File: src/rtl/digit_history_pkg.sv
// Shared widths, FSM states and seven-segment patterns for the digit history viewer.
// Latency: n/a (declarations only).
// Backpressure: n/a.
package digit_history_pkg;

   localparam int DIGIT_W = 4;
   localparam int SEG_W   = 7;

   typedef enum logic [1:0] {
      MAIN  = 2'd0,
      PLAY  = 2'd1,
      PAUSE = 2'd2
   } state_t;

   // Active-low {g,f,e,d,c,b,a}
   localparam logic [SEG_W-1:0] SEG_BLANK = 7'b1111111;
   localparam logic [SEG_W-1:0] SEG_0     = 7'b1000000;
   localparam logic [SEG_W-1:0] SEG_1     = 7'b1111001;
   localparam logic [SEG_W-1:0] SEG_2     = 7'b0100100;
   localparam logic [SEG_W-1:0] SEG_3     = 7'b0110000;
   localparam logic [SEG_W-1:0] SEG_4     = 7'b0011001;
   localparam logic [SEG_W-1:0] SEG_5     = 7'b0010010;
   localparam logic [SEG_W-1:0] SEG_6     = 7'b0000010;
   localparam logic [SEG_W-1:0] SEG_7     = 7'b1111000;
   localparam logic [SEG_W-1:0] SEG_8     = 7'b0000000;
   localparam logic [SEG_W-1:0] SEG_9     = 7'b0010000;

   // Any digit code above 9 renders blank; this one is used for empty window slots.
   localparam logic [DIGIT_W-1:0] DIGIT_BLANK = 4'hF;

endpackage

File: src/rtl/seg7_digit_encoder.sv
// Converts one 4-bit digit into an active-low seven-segment pattern; non-decimal codes blank.
// Latency: purely combinational.
// Backpressure: none.
module seg7_digit_encoder
   import digit_history_pkg::*;
(
   input  logic [DIGIT_W-1:0] digit,
   output logic [SEG_W-1:0]   seg
);

   // Digit-to-segment lookup
   always_comb begin
      seg = SEG_BLANK;
      case (digit)
         4'd0:    seg = SEG_0;
         4'd1:    seg = SEG_1;
         4'd2:    seg = SEG_2;
         4'd3:    seg = SEG_3;
         4'd4:    seg = SEG_4;
         4'd5:    seg = SEG_5;
         4'd6:    seg = SEG_6;
         4'd7:    seg = SEG_7;
         4'd8:    seg = SEG_8;
         4'd9:    seg = SEG_9;
         default: seg = SEG_BLANK;
      endcase
   end

endmodule

File: src/rtl/digit_history_viewer.sv
// Digit entry with a bounded history, a scrolling seven-segment window, auto-play and undo.
// Latency: every event updates registers on the sampling edge; outputs follow one cycle after the pulse.
// Backpressure: none; inputs are pulses and a held-high input acts once per cycle.
module digit_history_viewer
   import digit_history_pkg::*;
#(
   parameter int CHOICE_WIDTH  = 7,
   parameter int BASE_DIGIT    = 3,
   parameter int HISTORY_DEPTH = 16,
   parameter int DISPLAY_NUM   = 4,
   parameter int TICK_CYCLES   = 50_000_000
)
(
   input  logic                                   clk,
   input  logic                                   rst,
   input  logic [CHOICE_WIDTH-1:0]                digit_choice,
   input  logic                                   digit_load,
   input  logic                                   digit_undo,
   input  logic                                   digit_change,
   input  logic                                   mode_change,
   output logic [SEG_W*DISPLAY_NUM-1:0]           display,
   output logic                                   digit_load_indicator,
   output logic [$clog2(HISTORY_DEPTH+1)-1:0]     history_size,
   output logic                                   playing
);

   localparam int SIZE_W = $clog2(HISTORY_DEPTH + 1);
   localparam int IDX_W  = $clog2(HISTORY_DEPTH);
   localparam int TMR_W  = $clog2(TICK_CYCLES);
   localparam logic [SIZE_W-1:0] SIZE_MAX = SIZE_W'(HISTORY_DEPTH);
   localparam logic [TMR_W-1:0]  TMR_LAST = TMR_W'(TICK_CYCLES - 1);

   state_t                    state_q, state_d;
   logic [SIZE_W-1:0]         size_q, size_d;
   logic [SIZE_W-1:0]         idx_q, idx_d;
   logic [TMR_W-1:0]          timer_q, timer_d;
   logic                      ind_q, ind_d;
   logic [CHOICE_WIDTH-1:0]   cap_q, cap_d;
   logic [DIGIT_W-1:0]        hist_q [HISTORY_DEPTH];
   logic [DIGIT_W-1:0]        enc_digit;
   logic                      push;
   logic                      pop;

   // Window step: move one slot deeper, wrapping to the newest once past the valid entries.
   function automatic logic [SIZE_W-1:0] wrap_next(input logic [SIZE_W-1:0] idx,
                                                   input logic [SIZE_W-1:0] size);
      logic [SIZE_W:0] inc;
      inc = {1'b0, idx} + (SIZE_W+1)'(1);
      return (inc >= {1'b0, size}) ? '0 : inc[SIZE_W-1:0];
   endfunction

   // Highest set choice bit selects the digit; later iterations override lower bits.
   always_comb begin
      enc_digit = '0;
      for (int i = 0; i < CHOICE_WIDTH; i++) begin
         if (digit_choice[i]) enc_digit = DIGIT_W'(BASE_DIGIT + i);
      end
   end

   // Next-state for FSM, counters and indicator; only the highest-priority pulse acts.
   always_comb begin
      state_d = state_q;
      size_d  = size_q;
      idx_d   = idx_q;
      timer_d = timer_q;
      ind_d   = ind_q;
      cap_d   = cap_q;
      push    = 1'b0;
      pop     = 1'b0;

      // Auto-scroll timer runs whenever the registered state is PLAY.
      if (state_q == PLAY) begin
         if (timer_q == TMR_LAST) begin
            timer_d = '0;
            idx_d   = wrap_next(idx_q, size_q);
         end else begin
            timer_d = timer_q + TMR_W'(1);
         end
      end

      // Indicator drops once the operator moves off the loaded choice; a load below re-arms it.
      if (state_q == MAIN && digit_choice != cap_q) ind_d = 1'b0;

      if (mode_change) begin
         state_d = (state_q == MAIN) ? PLAY : MAIN;
         idx_d   = '0;
         timer_d = '0;
         ind_d   = 1'b0;
      end else if (digit_load) begin
         if (state_q == MAIN && digit_choice != '0) begin
            push   = 1'b1;
            size_d = (size_q == SIZE_MAX) ? size_q : size_q + SIZE_W'(1);
            idx_d  = '0;
            ind_d  = 1'b1;
            cap_d  = digit_choice;
         end
      end else if (digit_undo) begin
         if (state_q == MAIN && size_q != '0) begin
            pop    = 1'b1;
            size_d = size_q - SIZE_W'(1);
            idx_d  = '0;
            ind_d  = 1'b0;
         end
      end else if (digit_change) begin
         case (state_q)
            MAIN:    idx_d   = wrap_next(idx_q, size_q);
            PLAY:    state_d = PAUSE;
            PAUSE:   state_d = PLAY;
            default: state_d = MAIN;
         endcase
      end
   end

   // Control registers
   always_ff @(posedge clk) begin
      if (rst) begin
         state_q <= MAIN;
         size_q  <= '0;
         idx_q   <= '0;
         timer_q <= '0;
         ind_q   <= 1'b0;
         cap_q   <= '0;
      end else begin
         state_q <= state_d;
         size_q  <= size_d;
         idx_q   <= idx_d;
         timer_q <= timer_d;
         ind_q   <= ind_d;
         cap_q   <= cap_d;
      end
   end

   // History shift array: push inserts at slot 0 (oldest falls off), pop drops slot 0.
   always_ff @(posedge clk) begin
      if (rst) begin
         for (int i = 0; i < HISTORY_DEPTH; i++) hist_q[i] <= '0;
      end else if (push) begin
         hist_q[0] <= enc_digit;
         for (int i = 1; i < HISTORY_DEPTH; i++) hist_q[i] <= hist_q[i-1];
      end else if (pop) begin
         for (int i = 0; i < HISTORY_DEPTH - 1; i++) hist_q[i] <= hist_q[i+1];
      end
   end

   // Window positions: slot index+k when it holds a valid entry, otherwise blank.
   for (genvar k = 0; k < DISPLAY_NUM; k++) begin : g_pos
      logic [SIZE_W:0]    slot;
      logic [DIGIT_W-1:0] digit;
      assign slot  = {1'b0, idx_q} + (SIZE_W+1)'(k);
      assign digit = (slot < {1'b0, size_q}) ? hist_q[slot[IDX_W-1:0]] : DIGIT_BLANK;
      seg7_digit_encoder u_enc (
         .digit (digit),
         .seg   (display[SEG_W*k +: SEG_W])
      );
   end

   assign digit_load_indicator = ind_q;
   assign history_size         = size_q;
   assign playing              = (state_q == PLAY);

endmodule

File: config.mk
export PLATFORM = ihp-sg13g2
export DESIGN_NAME = digit_history_viewer
export DESIGN_NICKNAME = d
export VERILOG_FILES = /design/src/rtl/digit_history_pkg.sv /design/src/rtl/seg7_digit_encoder.sv /design/src/rtl/digit_history_viewer.sv
export SDC_FILE = /design/constraint.sdc
export NUM_CORES = 1
export LEC_CHECK = 0
export ABC_AREA = 1
export BUFFER_PORTS_ARGS = -buffer_cell sg13g2_buf_2
export CORE_MARGIN = 22
export CORE_UTILIZATION = 30
export DETAILED_ROUTE_END_ITERATION = 6
export GPL_TIMING_DRIVEN = 0
export SLEW_MARGIN = 20
export SYNTH_ARGS = -nofsm -noshare
export SYNTH_HDL_FRONTEND = slang
export SYNTH_HIERARCHICAL = 1
export SYNTH_SLANG_ARGS = --single-unit
File: constraint.sdc
create_clock -name clk -period 1.7 [get_ports clk]
set_input_delay 0 -clock clk [delete_from_list [all_inputs] [get_ports clk]]
set_output_delay 0 -clock clk [all_outputs]
set_load 0.05 [all_outputs]
==> reports/summary.txt, run 1 <==
Syn_area_per_cell - 12.32 um^2
Die W - 263.6 um
Post-synthesis sequential area ratio - 0.3725
Element type at the critical path end - output port
H-tree levels - 4
Synth top area cells - dfrbpq_1 (37%), nand2_1 (11%), o21ai_1 (11%), a22oi_1 (6.8%), a21oi_1 (5.3%)
Reg clk slew, reported paths - 0.03 ns
Max-fanout violation count - 1
Vias in the first global route - 9167
Critical path required time - 1.70 ns
Worst Clk Skew - 0.01712 ns
Nets - 1569
PortBufs - 45
Synthesized area - 0.01447 mm^2
P&R area growth vs syn - 40.28%
Core Util, Final - 0.4294
Setup TNS - -11.80 ns
Worst EP arrival - 2.18 ns
FP Rows - 57
Initial antenna violation count - 0
RSZ-0062 raised after global routing - true
Antenna Cells - 0
Final min period - 2.177 ns
Via count - 9782
Final ANT Viol Nets - 0
Final Max Slew Viols - 0
Drt initial violations - 832
Placed wire-length estimate - 31.09 mm
CTS max path bufs - 2
Hold slack - 0.03157 ns
Power per Cell Area - 405.9 mW/mm^2
Most frequent cells after synthesis - nand2_1 (222), o21ai_1 (170), inv_1 (128), dfrbpq_1 (110), nor2_1 (95)
Max Cap Viol - 0
Hold Vio Cnt, Final - 0
Synthesized flop and latch total - 110
Core footprint - 0.04726 mm^2
Routed wire length per instance - 26.95 um
Final RePlAce weighted congestion - 0.5306
CTS Buf Count - 17
Wire length on Metal2 - 20.82 mm
Startpoint Class - flop
Yosys Warn Count - 7
Post-place setup slack - -1.074 ns
Most common cell in the netlist - nand2_1
CTS Root Cell - buf_8
Crit path kind - reg -> out
Routed wl Metal4 - 4.461 mm
Mapped Cells - 1174
Metal3 routed WL - 16.83 mm
DRT Wirelength - 42.29 mm
All-Layer GR Usage - 0.07941
Final worst setup slack - -0.4773 ns
Clk Latency, worst-skew pair - 0.31 ns
CTS tree - built
Leak - 1824 nW
Launching point of the worst reg2reg path - state_q[0]$_SDFFE_PP0P_
Peak supply drop - 0.008331 V
Slew headroom - 0.8710
I/O Pins - 48
First-pass GRT wire length - 63.84 mm
Outcome - finished with violations
Die H - 263.6 um
Reg2Reg Depth - 11
Hold Path Class - in -> reg
Share of layout cells above drive strength 1 - 0.2141
Hold_sp - mode_change
Yosys top cell by area - dfrbpq_1
Number of remaining DRC errors - 0
CP Launch Point - idx_q[2]$_SDFF_PP0_
Share of the synthesized area in the top cell type - 0.3725
N_taps - 0
Drt pass-1 iters - 4
Drt via density - 6.235
Highest Clock Rate - 0.4593 GHz
Synth cell types - 33
Actual slew at the worst max-slew pin - 0.3234 ns
Failing checks - max-fanout violations, negative setup slack
Die Footprint - 0.06949 mm^2
GRT overflow - 0
Starting Density - 0.3061
CP max FO - 5
Pin count of the biggest net entering global routing - 17
Final number of setup-violating endpoints - 28
Fin crit share - 1.281
Dominant synthesized flop cell - dfrbpq_1
Clock sink count - 110
Hold Path Stages - 5
==> power by group <==
part | switching [mW] | internal (mW)
clock | 0.789 | 1.50
combinational | 1.32 | 0.949
sequential | 0.0663 | 3.61
total | 2.17 | 6.06
==> logic make-up (layout without fill, tap and decap cells) <==
kind of cell / count (synthesis) / in the layout / share of synthesized area
XOR/XNOR: 18 / 18 / 0.01806
flip-flops: 110 / 110 / 0.3725
other: 1 / 110 / 0.0005017
AO/OA/AOI/OAI: 360 / 360 / 0.2421
buffers and inverters: 216 / 502 / 0.1029
AND/OR/NAND/NOR: 469 / 469 / 0.2639
==> repair_timing <==
item                                    in CTS  in global routing
hold buffers                                10                  3
resized for setup                          265                 50
endpoints found under the setup margin      73                 80
setup buffers                              122                 29
pin swaps                                   92                 56
hold endpoints to repair                     9                  2
==> layout make-up <==
cell class                      instances  area (um^2)
Multi-Input combinational cell        847         7931
Tie cell                              110        798.3
Inverter                              148        910.8
Clock buffer                           30        843.7
Clock inverter                          2        10.89
Sequential cell                       110         5396
Buffer                                 64        994.3
Timing Repair Buffer                  258         3411
Fill cell                            2918        26970
==> sequential cells by signal, indices dropped and copies added (netlist names) <==
signal / cells
cap_q: 7
digit_load_indicator: 1
hist_q: 64
history_size: 5
idx_q: 5
state_q: 2
timer_q: 26
==> through the flow <==
| stage | cell area [um^2] | instances | total power, mW |
|---|---|---|---|
| finish | 20300 | 1569 | 8.237 |
| global route | 20300 | 1569 | 8.546 |
| CTS | 19840 | 1547 | 8.131 |
| detailed placement | 16160 | 1388 | 5.217 |
| global placement | 15720 | 1328 | 5.172 |
| floorplan | 15310 | 1283 | 4.756 |
==> worst paths after layout <==
path                                     end  slack (ns)
setup / recovery                  display[2]       -0.48
hold / removal           idx_q[0]$_SDFF_PP0_        0.03
setup reg to reg  hist_q[1][3]$_SDFFCE_PN0P_        0.07
hold reg to reg        cap_q[0]$_SDFFE_PP0P_        0.30
==> placed cells by master (no fill, tap or decap), types with 33 or more instances in the layout <==
master / netlist / routed
a21oi_1: 84 / 74
a22oi_1: 91 / 91
buf_1: 33 / 153
buf_16: 0 / 36
buf_2: 24 / 62
buf_4: 9 / 38
buf_8: 2 / 50
dfrbpq_1: 110 / 106
inv_1: 128 / 124
nand2_1: 222 / 173
nand2_2: 17 / 66
nand3_1: 34 / 34
nor2_1: 95 / 78
nor3_1: 38 / 33
o21ai_1: 170 / 170
tiehi: 1 / 110
==> critical path, cell delays in order, from the launching register on <==
cell      delay (ns)
dfrbpq_2        0.19
buf_8           0.08
inv_8           0.02
nor2_2          0.12
buf_16          0.11
nor2_2          0.03
inv_2           0.04
a21oi_2         0.09
inv_2           0.09
nand2_2         0.07
nand3_1         0.05
nand2_1         0.06
nand2_2         0.04
o21ai_1         0.05
buf_2           0.11
buf_1           0.08
o21ai_1         0.05
buf_4           0.14
inv_4           0.03
nand2_2         0.05
nand2_2         0.11
o21ai_1         0.07
buf_4           0.15
==> per-layer routing <==
layer / global-route usage / share of wire
Metal2: 0.2032 / 0.49
Metal3: 0.1142 / 0.40
Metal4: 0.01048 / 0.11
Metal5: 0.0006461 / 0.0042
Power figures use the tool's default switching activity.
==> inputs of run 2 (changes only) <==
SYNTH_HIERARCHICAL = default   (was 1)
==> run 2 against run 1 <==
  * The run still ends with max-fanout violations, negative setup slack unresolved
  * Synthesized area is 3.9% higher
  * Synthesized cell count up 7.3%
  * Clock skew shrank 0.010 ns
  * Flip-flop and latch count stayed put
  * Clock power decreased by 5%
  * First-iteration DRC count up 6.4%
  * Largest power group unchanged
==> reports/summary.txt, run 2 <==
Fin crit share - 1.223 (-0.05805)
Drt pass-1 iters - 5 (+1)
DRT Wirelength - 44.51 mm (+5.3%)
Die W - 267.9 um (+1.6%)
Max Cap Viol - 0 (unchanged)
Most frequent cells after synthesis - nand2_1 (348), o21ai_1 (180), inv_1 (126), dfrbpq_1 (110), nor2_1 (91)
Critical path depth in cells - 15 (-32%)
Element type at the critical path end - output port
Net switching power - 2.060 mW (-5.1%)
Crit path to - display[24]
Synthesized flop and latch total - 110 (unchanged)
Placed wire-length estimate - 32.08 mm (+3.2%)
RSZ-0062 raised after global routing - true
Clk Latency, worst-skew pair - 0.31 ns (about the same)
Hold Vio Cnt, Final - 0 (unchanged)
Via count - 10170 (+3.9%)
N_taps - 0 (unchanged)
Slew headroom - 0.8897 (+0.01865)
Final worst setup slack - -0.3786 ns (+0.09869 ns)
Seq pwr share - 0.458 (+0.011)
Leak - 1938 nW (+6.2%)
Final RePlAce weighted congestion - 0.5341 (+0.66%)
Reg2Reg Depth - 20 (+9)
Post-synthesis sequential area ratio - 0.3584 (-0.01410)
Worst EP arrival - 2.08 ns (-0.10 ns)
Final min period - 2.079 ns (-0.09869 ns)
Yosys top cell by area - dfrbpq_1
Most frequent cells in the layout - nand2_1 (278), o21ai_1 (180), buf_1 (136)
First-pass GRT wire length - 66.63 mm (+4.4%)
Mapped Cells - 1260 (+7.3%)
Crit-path slowest cell - dfrbpq_2
Crit path kind - reg -> out
Synth cell types - 32 (-3.0%)
Combinational share of power - 0.269 (-0.006)
Startpoint Class - flop
Drt via density - 6.103 (-2.1%)
I/O Pins - 48 (unchanged)
Synth top area cells - dfrbpq_1 (36%), nand2_1 (17%), o21ai_1 (11%), a21oi_1 (4.6%), inv_1 (4.6%)
Top flop regs - hist_q: 64 flops, timer_q: 26 flops, cap_q: 7 flops
CTS Root Cell - buf_8
CTS Buf Count - 17 (unchanged)
Failing checks - max-fanout violations, negative setup slack
Clock group share of total power - 0.272 (-0.006)
Outcome - finished with violations
Largest stage delay, worst path - 0.21 ns (+0.02 ns)
Syn_area_per_cell - 11.93 um^2 (-3.2%)
Dominant synthesized flop cell - dfrbpq_1
Max reg flops - 64 (unchanged)
Worst path cell trace - buf_16, buf_1, xnor2_1, buf_1, buf_1, buf_4, a21oi_1, a22oi_1, a22oi_1, buf_2, nand2_2, nand2_2, nand2_2, nand3_1, buf_8
P&R area growth vs syn - 44.72%
Max-fanout violation count - 1 (unchanged)
Final cell count without fillers - 1666 (+6.2%)
CTS tree - built
Synthesized area - 0.01504 mm^2 (+3.9%)
Placed Cells incl. Taps - 1484 (+6.9%)
Hold Path Stages - 5 (unchanged)
Launching point of the worst reg2reg path - idx_q[2]$_SDFF_PP0_
Clock sink count - 110 (unchanged)
Die Footprint - 0.07176 mm^2 (+3.3%)
CP max FO - 8 (+3)
Hold Path Class - in -> reg
Int Pwr - 5.949 mW (-1.9%)
Peak supply drop - 0.02398 V (+190%)
Share of the synthesized area in the top cell type - 0.3584 (-0.01410)
Final ANT Viol Nets - 0 (unchanged)
CTS max path bufs - 2 (unchanged)
Reg2Reg Capture Point - idx_q[4]$_SDFF_PP0_
Pin count of the biggest net entering global routing - 17 (unchanged)
Switching Fraction - 0.2572 (-0.006358)
Die H - 267.9 um (+1.6%)
Actual slew at the worst max-slew pin - 0.2767 ns (-0.04675 ns)
CP Launch Point - idx_q[0]$_SDFF_PP0_
Final number of setup-violating endpoints - 29 (+3.6%)
Filler Cells Inserted - 3024 (+3.6%)
CP Buf/Inv Count - 7 (-3)
Antenna Cells - 0 (unchanged)
Highest Clock Rate - 0.4811 GHz (+4.7%)
Critical path required time - 1.70 ns (about the same)
CP top delay family - buffers and inverters
Final Max Slew Viols - 0 (unchanged)
Initial antenna violation count - 0 (unchanged)
Worst Clk Skew - 0.006677 ns (-0.01044 ns)
Core footprint - 0.04989 mm^2 (+5.5%)
Commonest non-fill, non-tap cell in the layout - nand2_1
GRT overflow - 0 (unchanged)
Drt initial violations - 885 (+6.4%)
Instance area at placement - 0.01675 mm^2 (+3.7%)
Yosys Warn Count - 1 (-6)
Most common cell in the netlist - nand2_1
Power per Cell Area - 368.2 mW/mm^2 (-9.3%)
All-Layer GR Usage - 0.07886 (-0.0005441)
Nets - 1679 (+7.0%)
Share of layout cells above drive strength 1 - 0.2311 (+0.01694)
PortBufs - 47 (+4.4%)
Starting Density - 0.3014 (-0.004704)
Number of remaining DRC errors - 0 (unchanged)
H-tree levels - 4 (unchanged)
Hold slack - 0.06303 ns (+0.03146 ns)
Vias in the first global route - 9795 (+6.9%)
Reg clk slew, reported paths - 0.03 ns (about the same)
R2r setup slk - -0.17 ns (-0.24 ns)
Routed wire length per instance - 26.72 um (-0.87%)
Design Area, Final - 0.02176 mm^2 (+7.2%)
Largest reg by FF count - hist_q
FP Rows - 59 (+3.5%)
[run 2: metrics by stage]
step | util | total power [mW] | setup TNS [ns] | worst slack (ns)
after global placement | 0.3258 | 5.047 | -4.838 | -0.1431
after detailed placement | 0.3357 | 5.095 | -60.34 | -1.124
after CTS | 0.4177 | 7.824 | -10.17 | -0.4763
after floorplan | - | 4.656 | 0 | 0.02061
final | 0.4362 | 8.011 | -9.447 | -0.3786
after global routing | 0.4362 | 8.268 | -16.09 | -0.5665
[run 2: what timing repair did]
| action | 4_1_cts | 5_1_grt |
|---|---|---|
| hold buffers | 11 | 0 |
| setup buffers | 128 | 63 |
| endpoints found under the hold margin | 12 | 0 |
| gates resized for setup | 351 | 113 |
| pin swaps | 108 | 76 |
| setup endpoints to repair | 97 | 106 |
[run 2: how the worst min path moves through the flow]
stage | start | endpoint
5_1_grt | digit_undo | state_q[1]$_SDFFE_PP0P_
3_5_place_dp | digit_choice[0] | cap_q[0]$_SDFFE_PP0P_
3_3_place_gp | digit_choice[0] | cap_q[0]$_SDFFE_PP0P_
2_1_floorplan | digit_choice[0] | cap_q[0]$_SDFFE_PP0P_
4_1_cts | digit_undo | state_q[1]$_SDFFE_PP0P_
6_report | digit_undo | state_q[1]$_SDFFE_PP0P_
[run 2: power groups by stage]
stage                     logic (mW)  clock network [mW]  registers, mW
final                           2.16                2.18           3.67
after global routing            2.29                2.30           3.68
after CTS                       1.96                2.20           3.67
after detailed placement        1.40                   0           3.70
after global placement          1.35                   0           3.70
after floorplan                0.959                   0           3.70
[run 2: routing by layer]
layer | up-vias | global-route usage | routed length (um)
Metal1 | 4973 | - | -
Metal2 | 4601 | 0.1863 | 20610
Metal3 | 576 | 0.1253 | 19170
Metal4 | 17 | 0.01131 | 4594
Metal5 | - | 0.00009528 | 133
[run 2: final cells by class]
cell class,instances,area [um^2],area share
inverter,137,849.1,0.03902
multi-input combinational,944,8524,0.3917
clock buffer,17,749.3,0.03444
sequential,110,5401,0.2482
buffer,59,1243,0.05712
tie,110,798.3,0.03669
timing repair buffer,287,4184,0.1923
clock inverter,2,10.89,0.0005003
[run 2: worst register-to-register path, stage delays in order (launching register included)]
cell and delay [ns]:
dfrbpq_2 0.19, buf_8 0.08, buf_8 0.07, buf_16 0.07, nand3_1 0.10, nand3_1 0.10, nand2_2 0.12, buf_2 0.11
a21oi_2 0.06, nand2_2 0.07, buf_1 0.07, buf_1 0.06, buf_1 0.06, buf_1 0.07, buf_1 0.07, buf_2 0.07
nor2_2 0.06, a21oi_2 0.07, buf_1 0.08, nand2b_1 0.08, a21oi_1 0.08
[run 2: cells by family after synthesis]
| group | share of synthesized area |
|---|---|
| AOI/OAI and AO/OA | 0.2027 |
| xor gates and xnor gates | 0.008690 |
| buffers and inverters | 0.1040 |
| DFF | 0.3584 |
| muxes | 0.001207 |
| other | 0.0004828 |
| and+or+nand+nor | 0.3244 |
==> inputs of run 3 (changes only) <==
CORE_UTILIZATION = 60   (was 30)
PLACE_DENSITY = 0.8   (was default)
SKIP_CTS_REPAIR_TIMING = 1   (was default)
==> run 3 against run 2 <==
  * Worst hold slack got worse by 0.049 ns
  * Cell count fell by 4.0%
  * Non-clock buffer count fell by 67
  * Fmax fell by 6.9%
  * The run still ends with max-fanout violations, negative setup slack unresolved
  * Core utilization rose by 39 points
  * Critical endpoint unchanged
  * Worst setup slack got worse by 0.15 ns
  * Die area fell by 43%
  * Combinational power fell by 9.3%
  * Via count rose by 0.62%
  * Register-to-register slack improved by 0.05 ns
==> reports/summary.txt, run 3 (synthesized netlist as in run 2, its figures left out) <==
Max Cap Viol - 0 (unchanged)
Drt via density - 6.398 (+4.8%)
Filler Cells Inserted - 1002 (-67%)
Hold Vio Cnt, Final - 0 (unchanged)
Tot Pwr - 7.788 mW (-2.8%)
CTS Root Cell - buf_8
CTS tree - built
Post-place setup slack - -0.9241 ns (+0.2002 ns)
I/O Pins - 48 (unchanged)
CP Buf/Inv Count - 11 (+4)
All-Layer GR Usage - 0.1179 (+0.03900)
Fin crit share - 1.313 (+0.09059)
Crit-path slowest cell - nand3_1
Power per Cell Area - 385.0 mW/mm^2 (+4.6%)
Highest Clock Rate - 0.4479 GHz (-6.9%)
Most frequent cells in the layout - nand2_1 (279), o21ai_1 (180), inv_1 (112)
Max-fanout violation count - 1 (unchanged)
Vias in the first global route - 8775 (-10%)
Actual slew at the worst max-slew pin - 0.2490 ns (-0.02767 ns)
Slew headroom - 0.9007 (+0.01104)
Peak supply drop - 0.01330 V (-45%)
Outcome - finished with violations
Worst path cell trace - buf_8, buf_16, inv_8, buf_16, buf_16, nor2_2, buf_8, nand2_2, nand2_2, buf_8, buf_1, a22oi_1, a21oi_1, o21ai_1, nand3_1, buf_2, inv_2, nand3_1, nand3_1, buf_8
Routed wire length per instance - 26.29 um (-1.6%)
Pin count of the biggest net entering global routing - 17 (unchanged)
Final number of setup-violating endpoints - 75 (+160%)
Hold Path Class - in -> reg
Final RePlAce weighted congestion - 0.5120 (-4.1%)
FP Rows - 41 (-31%)
Top flop regs - hist_q: 64 flops, timer_q: 26 flops, cap_q: 7 flops
Seq pwr share - 0.472 (+0.014)
Reg clk slew, reported paths - 0.03 ns (about the same)
Clock sink count - 110 (unchanged)
Starting Density - 0.6144 (+0.3129)
Core footprint - 0.02447 mm^2 (-51%)
Net switching power - 1.977 mW (-4.0%)
Final cell count without fillers - 1599 (-4.0%)
Element type at the critical path end - output port
Via count - 10230 (+0.62%)
Drt pass-1 iters - 5 (unchanged)
Die W - 202.3 um (-24%)
CTS Buf Count - 17 (unchanged)
CP max FO - 5 (-3)
Die Footprint - 0.04093 mm^2 (-43%)
Int Pwr - 5.811 mW (-2.3%)
Sequential Area - 0.005394 mm^2 (-0.13%)
Wire length on Metal2 - 19.16 mm (-7.1%)
Switching Fraction - 0.2539 (-0.003313)
H-tree levels - 4 (unchanged)
Failing checks - max-fanout violations, negative setup slack
Metal3 routed WL - 18.16 mm (-5.3%)
N_taps - 0 (unchanged)
Final worst setup slack - -0.5326 ns (-0.1540 ns)
Worst EP arrival - 2.23 ns (+0.15 ns)
R2r setup slk - -0.12 ns (+0.05 ns)
Placed wire-length estimate - 29.63 mm (-7.7%)
Nets - 1612 (-4.0%)
Final min period - 2.233 ns (+0.1540 ns)
P&R area growth vs syn - 34.52%
PortBufs - 47 (unchanged)
Startpoint Class - flop
Commonest non-fill, non-tap cell in the layout - nand2_1
RSZ-0062 raised after global routing - true
Final ANT Viol Nets - 0 (unchanged)
Drt initial violations - 893 (+0.90%)
Share of layout cells above drive strength 1 - 0.2039 (-0.02722)
First-pass GRT wire length - 56.94 mm (-15%)
Final Max Slew Viols - 0 (unchanged)
Placed Cells incl. Taps - 1484 (unchanged)
CTS max path bufs - 2 (unchanged)
Worst Clk Skew - 0.008459 ns (+0.001782 ns)
Combinational share of power - 0.252 (-0.017)
Largest reg by FF count - hist_q
Max reg flops - 64 (unchanged)
DRT Wirelength - 42.04 mm (-5.6%)
Largest stage delay, worst path - 0.19 ns (-0.02 ns)
Clk Latency, worst-skew pair - 0.30 ns (about the same)
GRT overflow - 0 (unchanged)
Clock group share of total power - 0.277 (+0.005)
Number of remaining DRC errors - 0 (unchanged)
Leak - 433.3 nW (-78%)
Initial antenna violation count - 0 (unchanged)
Antenna Cells - 0 (unchanged)
Most used cell, CP - buf_8
Die H - 202.3 um (-24%)
Critical path required time - 1.70 ns (about the same)
Crit path kind - reg -> out
Area of the multi-input gates - 0.008441 mm^2 (-0.98%)
Routed wl Metal4 - 4.519 mm (-1.6%)
CP top delay family - buffers and inverters
run 3: cell types whose count changed in the layout (fill, tap and decap cells not counted), moves of 2 or more:
cell	before	now
nor2_2	27	19
a21oi_1	58	66
buf_2	67	63
inv_2	18	21
nor2_1	73	81
buf_4	27	32
buf_8	70	48
buf_1	136	105
dfrbpq_2	7	3
a21oi_2	19	11
buf_16	52	36
inv_8	3	1
dfrbpq_1	103	107
run 3: power groups by stage:
stage	Clock (mW)	Combinational [mW]	Sequential (mW)
2_1_floorplan	0	0.959	3.70
3_3_place_gp	0	1.32	3.70
3_5_place_dp	0	1.36	3.70
4_1_cts	2.18	1.37	3.66
5_1_grt	2.27	2.07	3.68
6_report	2.16	1.96	3.67
run 3: layout make-up:
class | count | share of cell area
multi-input combinational | 944 | 0.4173
clock buffer | 17 | 0.03705
buffer | 63 | 0.04978
sequential | 110 | 0.2667
inverter | 137 | 0.04072
clock inverter | 2 | 0.0005382
timing repair buffer | 216 | 0.1485
tie | 110 | 0.03947
run 3: worst register-to-register path: stages, from the launching register on:
cell and delay [ns]:
dfrbpq_1 0.19, buf_8 0.10, inv_4 0.04, nand4_1 0.11
buf_2 0.12, o21ai_1 0.20, nor4_2 0.10, buf_4 0.09
buf_4 0.10, nor3_1 0.09, buf_2 0.11, buf_8 0.09
inv_4 0.05, buf_4 0.08, buf_4 0.10, o21ai_1 0.11
run 3: final timing paths:
kind / cells past startpoint / to / start
setup / recovery: 20 / display[24] / idx_q[2]$_SDFF_PP0_
hold / removal: 4 / hist_q[0][1]$_DFFE_PP_ / digit_choice[6]
setup reg to reg: 15 / hist_q[2][3]$_SDFFCE_PN0P_ / history_size[3]$_SDFFE_PP0P_
hold reg to reg: 2 / timer_q[23]$_SDFFE_PP0P_ / timer_q[23]$_SDFFE_PP0P_
run 3: metrics by stage:
stage	setup TNS (ns)	instance area, um^2	util	hold slack [ns]
after CTS	-70.86	17510	0.7153	-0.09900
after global placement	-0.7415	16250	0.6641	0.2221
after global routing	-23.43	20230	0.8265	0.02799
after detailed placement	-58.33	16750	0.6843	0.2234
final	-14.76	20230	0.8265	0.01368
after floorplan	0	15830	-	0.1123
run 3: metal layers:
layer	up-vias	share of wire	GRT usage
Metal5	-	0.0048	0
Metal4	28	0.11	0.006752
Metal3	735	0.43	0.1998
Metal2	4629	0.46	0.2733
Metal1	4838	-	-
